--- config.mk ---
export PLATFORM = ihp-sg13g2
export DESIGN_NAME = byte_serializer
export DESIGN_NICKNAME = d
export VERILOG_FILES = /design/src/rtl/serializer_pkg.sv /design/src/rtl/serializer_bit_counter.sv /design/src/rtl/byte_serializer.sv
export SDC_FILE = /design/constraint.sdc
export NUM_CORES = 1
export LEC_CHECK = 0
export BUFFER_PORTS_ARGS = -buffer_cell sg13g2_buf_2
export CORE_AREA = 20 20 83 86
export DETAILED_ROUTE_END_ITERATION = 7
export DIE_AREA = 0 0 103 106
export RECOVER_POWER = 100
export SETUP_SLACK_MARGIN = 0.5
export SYNTH_ARGS = -nofsm -noshare
export SYNTH_HDL_FRONTEND = slang
export SYNTH_SLANG_ARGS = --single-unit
--- constraint.sdc ---
create_clock -name clk -period 2.2 [get_ports clk]
set_clock_uncertainty 0.2 [all_clocks]
set_input_delay 0.22 -clock clk [delete_from_list [all_inputs] [get_ports clk]]
set_output_delay 0.22 -clock clk [all_outputs]
set_load 0.02 [all_outputs]
--- src/rtl/serializer_pkg.sv ---
// Shared types and constants for the byte serializer and its bit counter.
package serializer_pkg;

  localparam int DEFAULT_WIDTH = 8;

  localparam logic DIR_MSB_FIRST = 1'b0;
  localparam logic DIR_LSB_FIRST = 1'b1;

  typedef enum logic [1:0] {
    IDLE   = 2'd0,
    SHIFT  = 2'd1,
    PARITY = 2'd2
  } state_t;

endpackage

--- src/rtl/serializer_bit_counter.sv ---
// Loadable up-counter with clear and enable; tc flags the last data bit (WIDTH-1).
module serializer_bit_counter
  import serializer_pkg::*;
#(
  parameter int WIDTH = DEFAULT_WIDTH,
  parameter int CNT_W = $clog2(WIDTH)
) (
  input  logic             clk,
  input  logic             rst,
  input  logic             clear,
  input  logic             load,
  input  logic [CNT_W-1:0] load_value,
  input  logic             enable,
  output logic             tc
);

  logic [CNT_W-1:0] count;

  // NOTE: sequential state is assigned with non-blocking (<=) so every flop
  // samples its inputs from before the edge, independent of statement order.
  always_ff @(posedge clk) begin
    if (rst || clear) begin
      count <= '0;
    end else if (load) begin
      count <= load_value;
    end else if (enable) begin
      count <= count + CNT_W'(1);
    end
  end

  assign tc = (count == CNT_W'(WIDTH - 1));

endmodule

--- src/rtl/byte_serializer.sv ---
// Parallel-to-serial transmitter: valid/ready byte load in, one bit per transfer out.
// Optional trailing even-parity bit when SERIALIZER_PARITY_EN is defined.
module byte_serializer
  import serializer_pkg::*;
#(
  parameter int WIDTH = DEFAULT_WIDTH
) (
  input  logic             clk,
  input  logic             rst,
  input  logic [WIDTH-1:0] din,
  input  logic             dir,
  input  logic             load_valid,
  output logic             load_ready,
  output logic             sout,
  output logic             sout_valid,
  input  logic             sout_ready,
  output logic             sout_last,
  output logic             busy
);

  localparam int CNT_W = $clog2(WIDTH);

  state_t           state, state_next;
  logic [WIDTH-1:0] shift_q;
  logic             dir_q;
  logic             xfer;
  logic             load_fire;
  logic             cnt_tc;
  logic             cnt_en;
`ifdef SERIALIZER_PARITY_EN
  logic             parity_q;
`endif

  assign sout_valid = (state != IDLE);
  assign busy       = (state != IDLE);
  assign xfer       = sout_valid && sout_ready;

`ifdef SERIALIZER_PARITY_EN
  assign sout_last  = (state == PARITY);
`else
  assign sout_last  = (state == SHIFT) && cnt_tc;
`endif

  // A new frame may be loaded in the same cycle the final bit leaves.
  assign load_ready = (state == IDLE) || (xfer && sout_last);
  assign load_fire  = load_valid && load_ready;

  // Holding the counter at its terminal value keeps it from wrapping mid-frame.
  assign cnt_en     = xfer && (state == SHIFT) && !cnt_tc;

  serializer_bit_counter #(
    .WIDTH (WIDTH),
    .CNT_W (CNT_W)
  ) u_bit_counter (
    .clk        (clk),
    .rst        (rst),
    .clear      (load_fire),
    .load       (1'b0),
    .load_value ('0),
    .enable     (cnt_en),
    .tc         (cnt_tc)
  );

  // NOTE: every combinational output gets a default first so no path can
  // leave it unassigned and infer a latch.
  always_comb begin
    state_next = state;
    sout       = 1'b0;
    case (state)
      IDLE: begin
        if (load_fire) state_next = SHIFT;
      end
      SHIFT: begin
        sout = (dir_q == DIR_LSB_FIRST) ? shift_q[0] : shift_q[WIDTH-1];
        if (xfer && cnt_tc) begin
`ifdef SERIALIZER_PARITY_EN
          state_next = PARITY;
`else
          state_next = load_fire ? SHIFT : IDLE;
`endif
        end
      end
`ifdef SERIALIZER_PARITY_EN
      PARITY: begin
        sout = parity_q;
        if (xfer) state_next = load_fire ? SHIFT : IDLE;
      end
`endif
      default: state_next = IDLE;
    endcase
  end

  always_ff @(posedge clk) begin
    if (rst) state <= IDLE;
    else     state <= state_next;
  end

  always_ff @(posedge clk) begin
    if (rst) begin
      shift_q  <= '0;
      dir_q    <= DIR_MSB_FIRST;
`ifdef SERIALIZER_PARITY_EN
      parity_q <= 1'b0;
`endif
    end else if (load_fire) begin
      shift_q  <= din;
      dir_q    <= dir;
`ifdef SERIALIZER_PARITY_EN
      parity_q <= ^din;
`endif
    end else if (xfer && (state == SHIFT)) begin
      if (dir_q == DIR_LSB_FIRST) shift_q <= {1'b0, shift_q[WIDTH-1:1]};
      else                        shift_q <= {shift_q[WIDTH-2:0], 1'b0};
    end
  end

endmodule

# ---- Yosys cells after proc, flatten, opt, wreduce, memory -nomap -nowiden
# Index checks and enable logic that the tools add are counted.
dict set report word_totals {
  latch_bits 0
  romBits 0
  inputBits 13
  word_cells 32
  out_inout_bits 5
  register_bits 14
  mem_bits_rw 0
  n_memories 0
}
dict set report classes {
  muxes 9
  multipliers 0
  addsub 1
  shifts 0
  n_reduce_logical 14
  order_cmp 0
  div 0
  bitwise 0
  eq_ne 4
}
# op n
set ops {}
lappend ops {{8-bit 2-to-1 mux} 3}
lappend ops {{1-bit logical AND} 7}
lappend ops {{2-bit 2-to-1 mux} 2}
lappend ops {{2-bit case mux with 2 select lines} 1}
lappend ops {{2-bit nonzero test} 2}
lappend ops {{3-bit by 1-bit adder with 3-bit output (second input constant)} 1}
lappend ops {{3-bit == test (second input constant)} 1}
lappend ops {{1-bit 2-to-1 mux} 3}
lappend ops {{2-bit by 1-bit == test with 1-bit output (second input constant)} 1}
lappend ops {{2-bit logical NOT} 1}
lappend ops {{1-bit logical OR} 2}
lappend ops {{2-bit by 1-bit != test with 1-bit output (second input constant)} 1}
lappend ops {{2-bit != test (second input constant)} 1}
lappend ops {{2-bit AND reduction} 1}
lappend ops {{1-bit logical NOT} 1}

# ---- Longest topological paths before layout
# Gate-level depths: netlist of the first run.
dict set report depth {
  depth_word 8
  ltp_mapped 6
  ltp_nobuf 4
}

# ---- By module
# Synthesis of the first run repeated with hierarchy kept, for this count alone.
dict set report hier_totals {
  cells_unflattened 100
  area_unflattened_um2 1576.7
}
# module area_per_inst_um2 instances seq_area_each_um2 cells_each
set modules_own_cells {}
lappend modules_own_cells {byte_serializer 1275.5 1 489.9 81}
lappend modules_own_cells {serializer_bit_counter 301.2 1 147.0 19}

# ---- Worst setup path before layout of the first run
# OpenSTA, ideal clock, no wires.
dict set report synth_path {
  path_type {reg-to-reg}
  startpoint {register state[0]}
  endpoint {register shift_q[0]}
  stages_incl_launch_ff 7
  path_slack_ns 1.048
  synth_period_minus_slack_ns 1.152
  n_path_buf 2
  t_required_ns 1.870
  setup_ns 0.130
  arrival_ns 0.822
  path_cell_list {dfrbpq_1 > buf_4 > nor2b_1 > a21oi_1 > buf_2 > a221oi_1 > nor3_1}
}
dict set report synth_via {
  elab_chain_cells 6
  elab_cells_between_ends 11
  cone_classes {eq/ne (1); mux (1); reduce/logical (9)}
}
# item line
set synth_rtl {}
lappend synth_rtl {{start, declared} byte_serializer.sv:23} ;# state_t state, state_next;
lappend synth_rtl {{start signal, assigned} byte_serializer.sv:95} ;# else state <= state_next;
lappend synth_rtl {{2-bit by 1-bit == test with 1-bit output / 2-bit nonzero test (equally long branches)} {byte_serializer.sv:41, byte_serializer.sv:111, byte_serializer.sv:34}}
lappend synth_rtl {{1-bit logical AND, on equally long branches} {byte_serializer.sv:41, byte_serializer.sv:36}}
lappend synth_rtl {{1-bit logical AND} byte_serializer.sv:45} ;# assign load_ready = (state == IDLE) || (xfer && sout_last);
lappend synth_rtl {{1-bit logical OR} byte_serializer.sv:45}
lappend synth_rtl {{1-bit logical AND} byte_serializer.sv:46} ;# assign load_fire = load_valid && load_ready;
lappend synth_rtl {{8-bit 2-to-1 mux / 2-bit nonzero test (equally long branches)} --}
lappend synth_rtl {{end signal, assigned} byte_serializer.sv:106} ;# shift_q <= din;
lappend synth_rtl {{end signal, assigned} byte_serializer.sv:112} ;# if (dir_q == DIR_LSB_FIRST) shift_q <= {1'b0, shift_q[WIDTH-1:1]};
lappend synth_rtl {{end signal, assigned} byte_serializer.sv:113} ;# else shift_q <= {shift_q[WIDTH-2:0], 1'b0};
lappend synth_rtl {{end, declared} byte_serializer.sv:24} ;# logic [WIDTH-1:0] shift_q;
# Several ways; a longest one is shown, not always the timed one.
# A chain may end at the register's enable or synchronous reset.

# ---- Worst setup path in the final report of the first run
dict set report layout_path {
  startpoint {register u_bit_counter.count[1]}
  endpoint {register shift_q[3]}
}
dict set report layout_via {
  elab_chain_cells 6
  elab_cells_between_ends 7
  cone_classes {eq/ne (1); mux (1); reduce/logical (5)}
}
# item line
set layout_rtl {}
lappend layout_rtl {{start, declared} serializer_bit_counter.sv:17} ;# logic [CNT_W-1:0] count;
lappend layout_rtl {{start signal, assigned} serializer_bit_counter.sv:25} ;# count <= load_value;
lappend layout_rtl {{start signal, assigned} serializer_bit_counter.sv:27} ;# count <= count + CNT_W'(1);
lappend layout_rtl {{3-bit == test (*)} serializer_bit_counter.sv:31} ;# assign tc = (count == CNT_W'(WIDTH - 1));
lappend layout_rtl {{1-bit logical AND (*)} byte_serializer.sv:41} ;# assign sout_last = (state == SHIFT) && cnt_tc;
lappend layout_rtl {{1-bit logical AND (*)} byte_serializer.sv:45}
lappend layout_rtl {{1-bit logical OR (*)} byte_serializer.sv:45}
lappend layout_rtl {{1-bit logical AND (*)} byte_serializer.sv:46}
lappend layout_rtl {{8-bit 2-to-1 mux / 2-bit nonzero test (equally long branches)} --}
# Every way passes the cells marked *; elsewhere a longest branch is shown, timed or not.

==> metrics.cfg, run 1 <==
[setup_path]
cp_data_required_time_ns=2.07
crit_fanout=8
ff2ff_path_depth=6
crit_path_start_kind=flop
crit_arrival_ns=1.42
endpoint_kind=flop
critPathKind=reg2reg
reg2reg_from=u_bit_counter.count[1]
crit_path_start=u_bit_counter.count[1]
worst-r2r-setup-slack_ns=0.65
reg2reg_to=shift_q[3]

[global_routing]
grt_use_total_pct=3.872
grt_pass1_vias=747
antenna_found_initial=0
grt-ovfl-total=0
grt_pass1_wl_mm=4.572
grt_max_degree=9

[synthesis]
syn-instance-count=94
ys_seq_elements=13
ys_seq_area_share_pct=43.60
synth_cell_types=27
yosys.area.top_type=dfrbpq_1
synth_top_area_share_pct=43.60
ys_top_cells_by_area=dfrbpq_1, nand3_1, or4_1
synth_warnings=1
avgSynthCellArea_um2=15.54
syn_area_um2=1461

[pwr]
vdd_drop_max_mv=1.300
power_density_nw_per_um2=281.1
intPower_uw=392.5
pwr-share-comb_pct=13.6
power.switching_uw=97.08
p_clk_share_pct=16.6
power.leakage_uw=0.1311
seq_power_share_pct=69.8
totalPowerFinal_uw=489.7
switching_share_pct=19.82

[worst_hold_path]
min_path_cells=3
holdPathEnd=shift_q[7]
min_from=din[7]
hold_class=in2reg

[clock_network]
post-cts-setup-buffers=0
root_buffer=buf_2
clock_latency_ns=0.18
cts_tree=built
numClockSinks=13
cts_made_buffers=3
cts_buffer_depth=2
h-tree-depth=1
clk_pin_slew_ns=0.08

[timing]
worstMarginPinSlew_ns=0.2393
setup_tns_ns=0
drv_slew=0
rsz0062_at_grt=false
hold_viol=0
post-route-min-period_ns=1.553
fmax_mhz=644.1
relSlewSlack_pct=90.46
report.final.setup_viol=0
fin_crit_sh_pct=70.57
drv_fanout=0
hold_slack_ns=0.01666

[floorplanning]
num_rows=16
die_w_um=103
core_area_um2=3774
die_area_um2=10920
ioPinCount=18
start_util_pct=38.70
die_h_um=106
tap_cells=0

[finish]
fin_nets=145
area_growth_pct=19.25
layout-drive-gt1-share_pct=10.69
antenna_cells=0
fin_util_pct=46.15

[routing]
wirelength_metal2_mm=1.528
drtIter0Drc=53
drt.antenna.violating_nets=0
drc=0
drtPass1Iterations=4
via_per_inst=5.840
dr_wl_metal3_mm=1.225
wirelength_mm=2.829
route.vias.total=765
routedWlPerCell_um=21.60
wl_metal4_um=74

[placed_design]
gp_congestion=0.4865
portBuffers=17
hpwlAfterDp_mm=2.205

[status]
status=complete, no violations

[job]
drv_cap=0

## sequential cells by signal, indices dropped and copies added (netlist names)
signal	count
shift_q	8
u_bit_counter.count	3
dir_q	1
state	1
## area by class of cell
type                            count  area (um^2)
Clock buffer                        3        27.22
Fill cell                         244         2032
Tie cell                           13        94.35
Clock inverter                      1        5.443
Multi-Input combinational cell     70        709.4
Sequential cell                    13        636.9
Timing Repair Buffer               29        257.6
Inverter                            2        10.89
## power groups by stage
stage	registers [uW]	logic (uW)	clock network [uW]
6_report	342	66.6	81.5
5_1_grt	342	74.2	92.6
2_1_floorplan	347	46.8	0
4_1_cts	342	66.2	84.6
3_3_place_gp	349	63.0	0
3_5_place_dp	349	63.8	0
## routing by layer
layer / vias up / GRT usage [%] / share of wire, %
Metal5: - / 0 / 0
Metal4: 0 / 0.09195 / 2.6
Metal3: 15 / 5.662 / 43
Metal2: 336 / 10.48 / 54
Metal1: 414 / - / -
## synth_stat cells
cell	instances
dfrbpq_1	13
nand3_1	12
o21ai_1	9
nand2b_1	7
nand4_1	7
or4_1	6
nor2b_1	5
nor3_1	5
a21oi_1	4
buf_1	4
nand2_1	4
buf_4	2
inv_1	2
a21o_1	1
a21oi_2	1
a221oi_1	1
a22oi_1	1
and2_1	1
and3_1	1
and4_1	1
buf_2	1
buf_8	1
mux2_1	1
nand3b_1	1
nor2_1	1
tiehi	1
xor2_1	1
## cells in the final DEF (no fill, tap or decap), types with 3 or more instances in the layout
master,synthesis,routed
nand3_1,12,12
dlygate4sd3_1,0,3
or4_1,6,6
inv_1,2,3
o21ai_1,9,9
nor2b_1,5,5
nor3_1,5,5
nand2_1,4,4
buf_1,4,15
dfrbpq_1,13,13
nand4_1,7,7
tiehi,1,13
buf_2,1,14
nand2b_1,7,7
a21oi_1,4,5
## metrics by stage
stage / instance area [um^2] / worst slack (ns) / cells
final: 1742 / 0.6474 / 131
after global routing: 1742 / 0.5099 / 131
after CTS: 1742 / 0.7051 / 130
after detailed placement: 1677 / 0.6882 / 124
after global placement: 1677 / 0.7286 / 124
after floorplan: 1548 / 1.048 / 106
## how the worst max path moves through the flow
stage                            end  slack (ns)  cells after the start
after CTS                 shift_q[5]        0.71                      7
after detailed placement  shift_q[5]        0.69                      7
after global routing      shift_q[3]        0.51                      6
after floorplan           shift_q[0]        1.05                      6
after global placement    shift_q[3]        0.73                      7
final                     shift_q[3]        0.65                      6
## worst max-delay path, stage by stage, from the launching register on
cell      delay, ns
dfrbpq_1       0.25
nand4_1        0.16
a21oi_1        0.25
buf_1          0.19
buf_1          0.18
nand4_1        0.15
nand3_1        0.06
## logic make-up (layout without fill, tap and decap cells)
group | count (synthesis) | after routing | share of synthesized area, %
muxes | 1 | 1 | 1.242
and+or+nand+nor | 51 | 51 | 35.03
other | 1 | 13 | 0.4969
AOI/OAI and AO/OA | 17 | 17 | 11.67
buffers and inverters | 10 | 35 | 6.957
DFF | 13 | 13 | 43.60
xor gates and xnor gates | 1 | 1 | 0.9938
## what timing repair did
item | CTS | global route
setup endpoints to repair | 0 | 0
hold endpoints to repair | 1 | 1
hold buffers | 2 | 1
gates resized for setup | 0 | 0
(Power assumes the default switching activity.)
==> inputs of run 2 (changes only) <==
clock period = 1.29 ns   (was 2.2 ns; I/O delays follow)
==> run 2 against run 1 <==
Against the previous run:
- the flow now finishes with violations (negative hold slack)
- largest cell class unchanged
- critical path depth is 1 lower
- core utilization is 6.3 points higher
- total power is 79% higher
- sequential cell count stayed put
==> metrics.cfg, run 2 (same netlist as run 1, synthesis figures left out) <==
[setup_path]
crit_path_start_kind=flop
cp_data_required_time_ns=1.15
endpoint_kind=flop
crit_path_start=u_bit_counter.count[2]
crit_arrival_ns=1.04
path_cells=nand4_1 -> a21oi_2 -> buf_1 -> or4_1 -> nand3_1
crit_fanout=5
cpMaxStageDelayCell=dfrbpq_2
critPathKind=reg2reg
slowest_delay_ns=0.21
worst-r2r-setup-slack_ns=0.11
cp_num_buf_inv=1
reg2reg_to=shift_q[6]
ff2ff_path_depth=5
critPathTopFamily=simple AND/OR/NAND/NOR gates
reg2reg_from=u_bit_counter.count[2]

[clock_network]
numClockSinks=13
h-tree-depth=1
cts_tree=built
cts_made_buffers=3
cts_buffer_depth=2
clk_pin_slew_ns=0.08
root_buffer=buf_2
clock_latency_ns=0.18

[timing]
relSlewSlack_pct=92.78
hold_slack_ns=-0.08737
fin_crit_sh_pct=91.37
setup_tns_ns=0
worstMarginPinSlew_ns=0.1809
drv_fanout=0
drv_slew=0
hold_viol=10
report.final.setup_viol=0
rsz0062_at_grt=true
fmax_mhz=848.4
post-route-min-period_ns=1.179

[pwr]
power.switching_uw=173.5
pwr-share-comb_pct=17.5
p_clk_share_pct=15.6
vdd_drop_max_mv=2.893
power.leakage_uw=0.1224
intPower_uw=701.7
switching_share_pct=19.82
power_density_nw_per_um2=442.6
seq_power_share_pct=66.9

[finish]
fin_nets=159
top_register=shift_q
antenna_cells=0
area_growth_pct=35.40
reg_top3=shift_q (8), u_bit_counter.count (3)
largest_reg_flops=8
fillers=229
layout_common_cells=buf_1, buf_2, tiehi
final_cells=145
final_common_cell=buf_1
layout-drive-gt1-share_pct=24.83

[routing]
dr_wl_metal3_mm=1.289
drt.antenna.violating_nets=0
via_per_inst=5.628
drc=0
routedWlPerCell_um=21.50
route.vias.total=816
wirelength_mm=3.117
drtPass1Iterations=4
wirelength_metal2_mm=1.799
drtIter0Drc=51
wl_metal4_um=28

[status]
status=finished with violations
violations=negative hold slack

[global_routing]
grtUsagemetal2_pct=10.53
grt_pass1_wl_mm=4.744
grtUsagemetal4_pct=0
gr-max-usage-layer=Metal2
grt_max_degree=9
grt_pass1_vias=832
grtUsagemetal3_pct=5.793
antenna_found_initial=0
grt-ovfl-total=0
grt_use_total_pct=3.901

[worst_hold_path]
holdPathEnd=dir_q
hold_class=in2reg
min_from=dir
min_path_cells=3

[placed_design]
hpwlAfterDp_mm=2.183
gp_congestion=0.4946
placedCellCount=127
portBuffers=17

[floorplanning]
start_util_pct=38.70
num_rows=16
ioPinCount=18
core_area_um2=3774
die_w_um=103
die_h_um=106
tap_cells=0
die_area_um2=10920

[job]
drv_cap=0

[run 2: layout make-up]
class | count | area [um^2] | area share, %
tie | 13 | 94.35 | 4.771
inverter | 2 | 10.89 | 0.5505
timing repair buffer | 43 | 460.9 | 23.30
sequential | 13 | 644.1 | 32.57
clock inverter | 1 | 5.443 | 0.2752
multi-input combinational | 70 | 734.8 | 37.16
clock buffer | 3 | 27.22 | 1.376
[run 2: power groups by stage]
stage               Sequential (uW)  Combinational, uW  Clock (uW)
floorplan                       595               90.8           0
global placement                599                113           0
detailed placement              599                113           0
CTS                             586                142         143
global route                    585                166         157
finish                          585                153         137
[run 2: worst register-to-register path, stage delays in order, from the launching register on]
cell and delay [ns]:
dfrbpq_2 0.21, nand4_1 0.15, a21oi_2 0.16, buf_1 0.15
or4_1 0.12, nand3_1 0.07
[run 2: worst max path at each step]
stage	to	slack, ns	cells past startpoint
finish	shift_q[6]	0.11	5
global route	sout	0.04	3
CTS	shift_q[6]	0.14	5
detailed placement	shift_q[3]	0.1	6
global placement	shift_q[3]	0.1	6
floorplan	shift_q[2]	0.21	5
[run 2: metal layers]
layer / share of wire, % / up-vias
Metal3: 41 / 8
Metal4: 0.90 / 0
Metal2: 58 / 364
Metal1: - / 444
Metal5: 0 / -
[run 2: timing repair]
action                     in CTS  in global routing
setup buffers                   9                  5
setup endpoints to repair      18                 18
pin swaps                       6                 10
gates resized for setup        12                 14
hold endpoints to repair       11                 10
cloned                          0                  0
[run 2: per-stage QoR]
| step | setup WS [ns] | instance area, um^2 | utilization (%) | total power, uW |
|---|---|---|---|---|
| 2_1_floorplan | 0.2130 | 1609 | - | 685.4 |
| 3_3_place_gp | 0.09910 | 1724 | 45.67 | 711.3 |
| 3_5_place_dp | 0.09504 | 1724 | 45.67 | 712.7 |
| 4_1_cts | 0.1434 | 1934 | 51.25 | 870.7 |
| 5_1_grt | 0.04185 | 1978 | 52.40 | 908.0 |
| 6_report | 0.1114 | 1978 | 52.40 | 875.4 |
==> inputs of run 3 (changes only) <==
GPL_TIMING_DRIVEN = 0   (was unset)
==> run 3 against run 2 <==
Against the previous run:
- total power is 6.1% higher
- via count is 11% higher
- sequential cell count stayed put
- the run ends with negative hold slack, negative setup slack unresolved
- cell count is 8.3% higher
- clock power hardly changed
- global-route usage is 0.92 points higher
- final area is 16% higher
- die area stayed put
- critical path depth is 4 higher
- sequential power hardly changed
- sequential share of layout area is 4.4 points lower
==> metrics.cfg, run 3 (same netlist as run 1, synthesis figures left out) <==
[status]
status=finished with violations
violations=negative hold slack, negative setup slack

[routing]
via_per_inst=5.758
drt.antenna.violating_nets=0
drc=0
drtIter0Drc=79
routedWlPerCell_um=23.32
wirelength_mm=3.661
drtPass1Iterations=4
route.vias.total=904

[global_routing]
grt_pass1_wl_mm=5.767
grt_use_total_pct=4.826
grt_max_degree=9
grt-ovfl-total=0
grt_pass1_vias=886
antenna_found_initial=0

[finish]
antenna_cells=0
final_cells=157
layout-drive-gt1-share_pct=34.39
fin_util_pct=60.87
fin_nets=171
area_growth_pct=57.27
layout_common_cells=buf_1, buf_2, tiehi
reg_top3=shift_q (8), u_bit_counter.count (3)
top_register=shift_q
largest_reg_flops=8

[floorplanning]
die_w_um=103
tap_cells=0
core_area_um2=3774
ioPinCount=18
die_area_um2=10920
num_rows=16
die_h_um=106
start_util_pct=38.70

[clock_network]
clk_pin_slew_ns=0.08
cts_tree=built
cts_made_buffers=3
cts_buffer_depth=2
h-tree-depth=1
root_buffer=buf_2
clock_latency_ns=0.18
numClockSinks=13

[timing]
worstMarginPinSlew_ns=0.1786
rsz0062_at_grt=true
fin_crit_sh_pct=103.1
drv_slew=0
drv_fanout=0
setup_tns_ns=-0.07972
hold_viol=10
report.final.setup_viol=2
hold_slack_ns=-0.08889
relSlewSlack_pct=92.88
fmax_mhz=751.7
post-route-min-period_ns=1.330
fin_ws_ns=-0.04033

[pwr]
seq_power_share_pct=62.8
power.switching_uw=189.2
totalPowerFinal_uw=929.2
p_clk_share_pct=14.9
power.leakage_uw=0.1089
switching_share_pct=20.37
pwr-share-comb_pct=22.4
intPower_uw=739.8
power_density_nw_per_um2=404.5
vdd_drop_max_mv=2.994

[worst_hold_path]
hold_class=in2reg
holdPathEnd=dir_q
min_path_cells=3
min_from=dir

[setup_path]
crit_path_start=u_bit_counter.count[2]
crit_arrival_ns=1.19
worst-r2r-setup-slack_ns=-0.04
crit_path_start_kind=flop
crit_fanout=2
reg2reg_from=u_bit_counter.count[2]
endpoint_kind=flop
reg2reg_to=shift_q[0]
cp_data_required_time_ns=1.15
critPathKind=reg2reg
ff2ff_path_depth=9

[placed_design]
placedCellCount=130
portBuffers=17
hpwlAfterDp_mm=2.414
gp_congestion=0.4786

[job]
drv_cap=0

-- run 3: through the flow --
| stage | setup slack (ns) | area [um^2] |
|---|---|---|
| after floorplan | 0.2130 | 1609 |
| after global placement | 0.02995 | 1764 |
| after detailed placement | -0.2474 | 1814 |
| after CTS | -0.005809 | 2190 |
| after global routing | -0.09751 | 2297 |
| final | -0.04033 | 2297 |
-- run 3: power by group through the flow --
stage	combinational (uW)	clock, uW	sequential [uW]
2_1_floorplan	90.8	0	595
3_3_place_gp	126	0	597
3_5_place_dp	135	0	598
4_1_cts	188	144	582
5_1_grt	222	163	582
6_report	208	138	583
-- run 3: critical path: stages, from the launching register on --
cell,delay (ns)
dfrbpq_2,0.21
nand4_1,0.18
buf_1,0.11
buf_1,0.06
buf_1,0.07
buf_2,0.08
nand2_2,0.04
buf_1,0.08
a221oi_1,0.08
nor3_1,0.10
-- run 3: final cells by class --
class                      instances  area, um^2
fill                             217        1477
clock buffer                       3       27.22
timing repair buffer              47       584.2
tie                               13       94.35
buffer                             8       161.5
multi-input combinational         70       767.5
clock inverter                     1       5.443
sequential                        13       645.9
inverter                           2       10.89
-- run 3: how the worst max path moves through the flow --
stage                 end  cells after the start
2_1_floorplan  shift_q[2]                      5
3_3_place_gp   shift_q[2]                      6
3_5_place_dp   shift_q[2]                      8
4_1_cts        load_ready                      7
5_1_grt        load_ready                      7
6_report       shift_q[0]                      9
-- run 3: repair_timing --
action                                  in CTS  in global routing
endpoints found under the setup margin      18                 18
resized for setup                           27                 10
pin swaps                                    9                  7
setup buffers                               16                  6
endpoints found under the hold margin       11                 11
-- run 3: per-layer routing --
| layer | track usage (%) | vias up | wire length (um) |
|---|---|---|---|
| Metal1 | - | 470 | - |
| Metal2 | 13.43 | 411 | 2097 |
| Metal3 | 6.880 | 23 | 1460 |
| Metal4 | 0 | 0 | 103 |
| Metal5 | 0 | - | 0 |
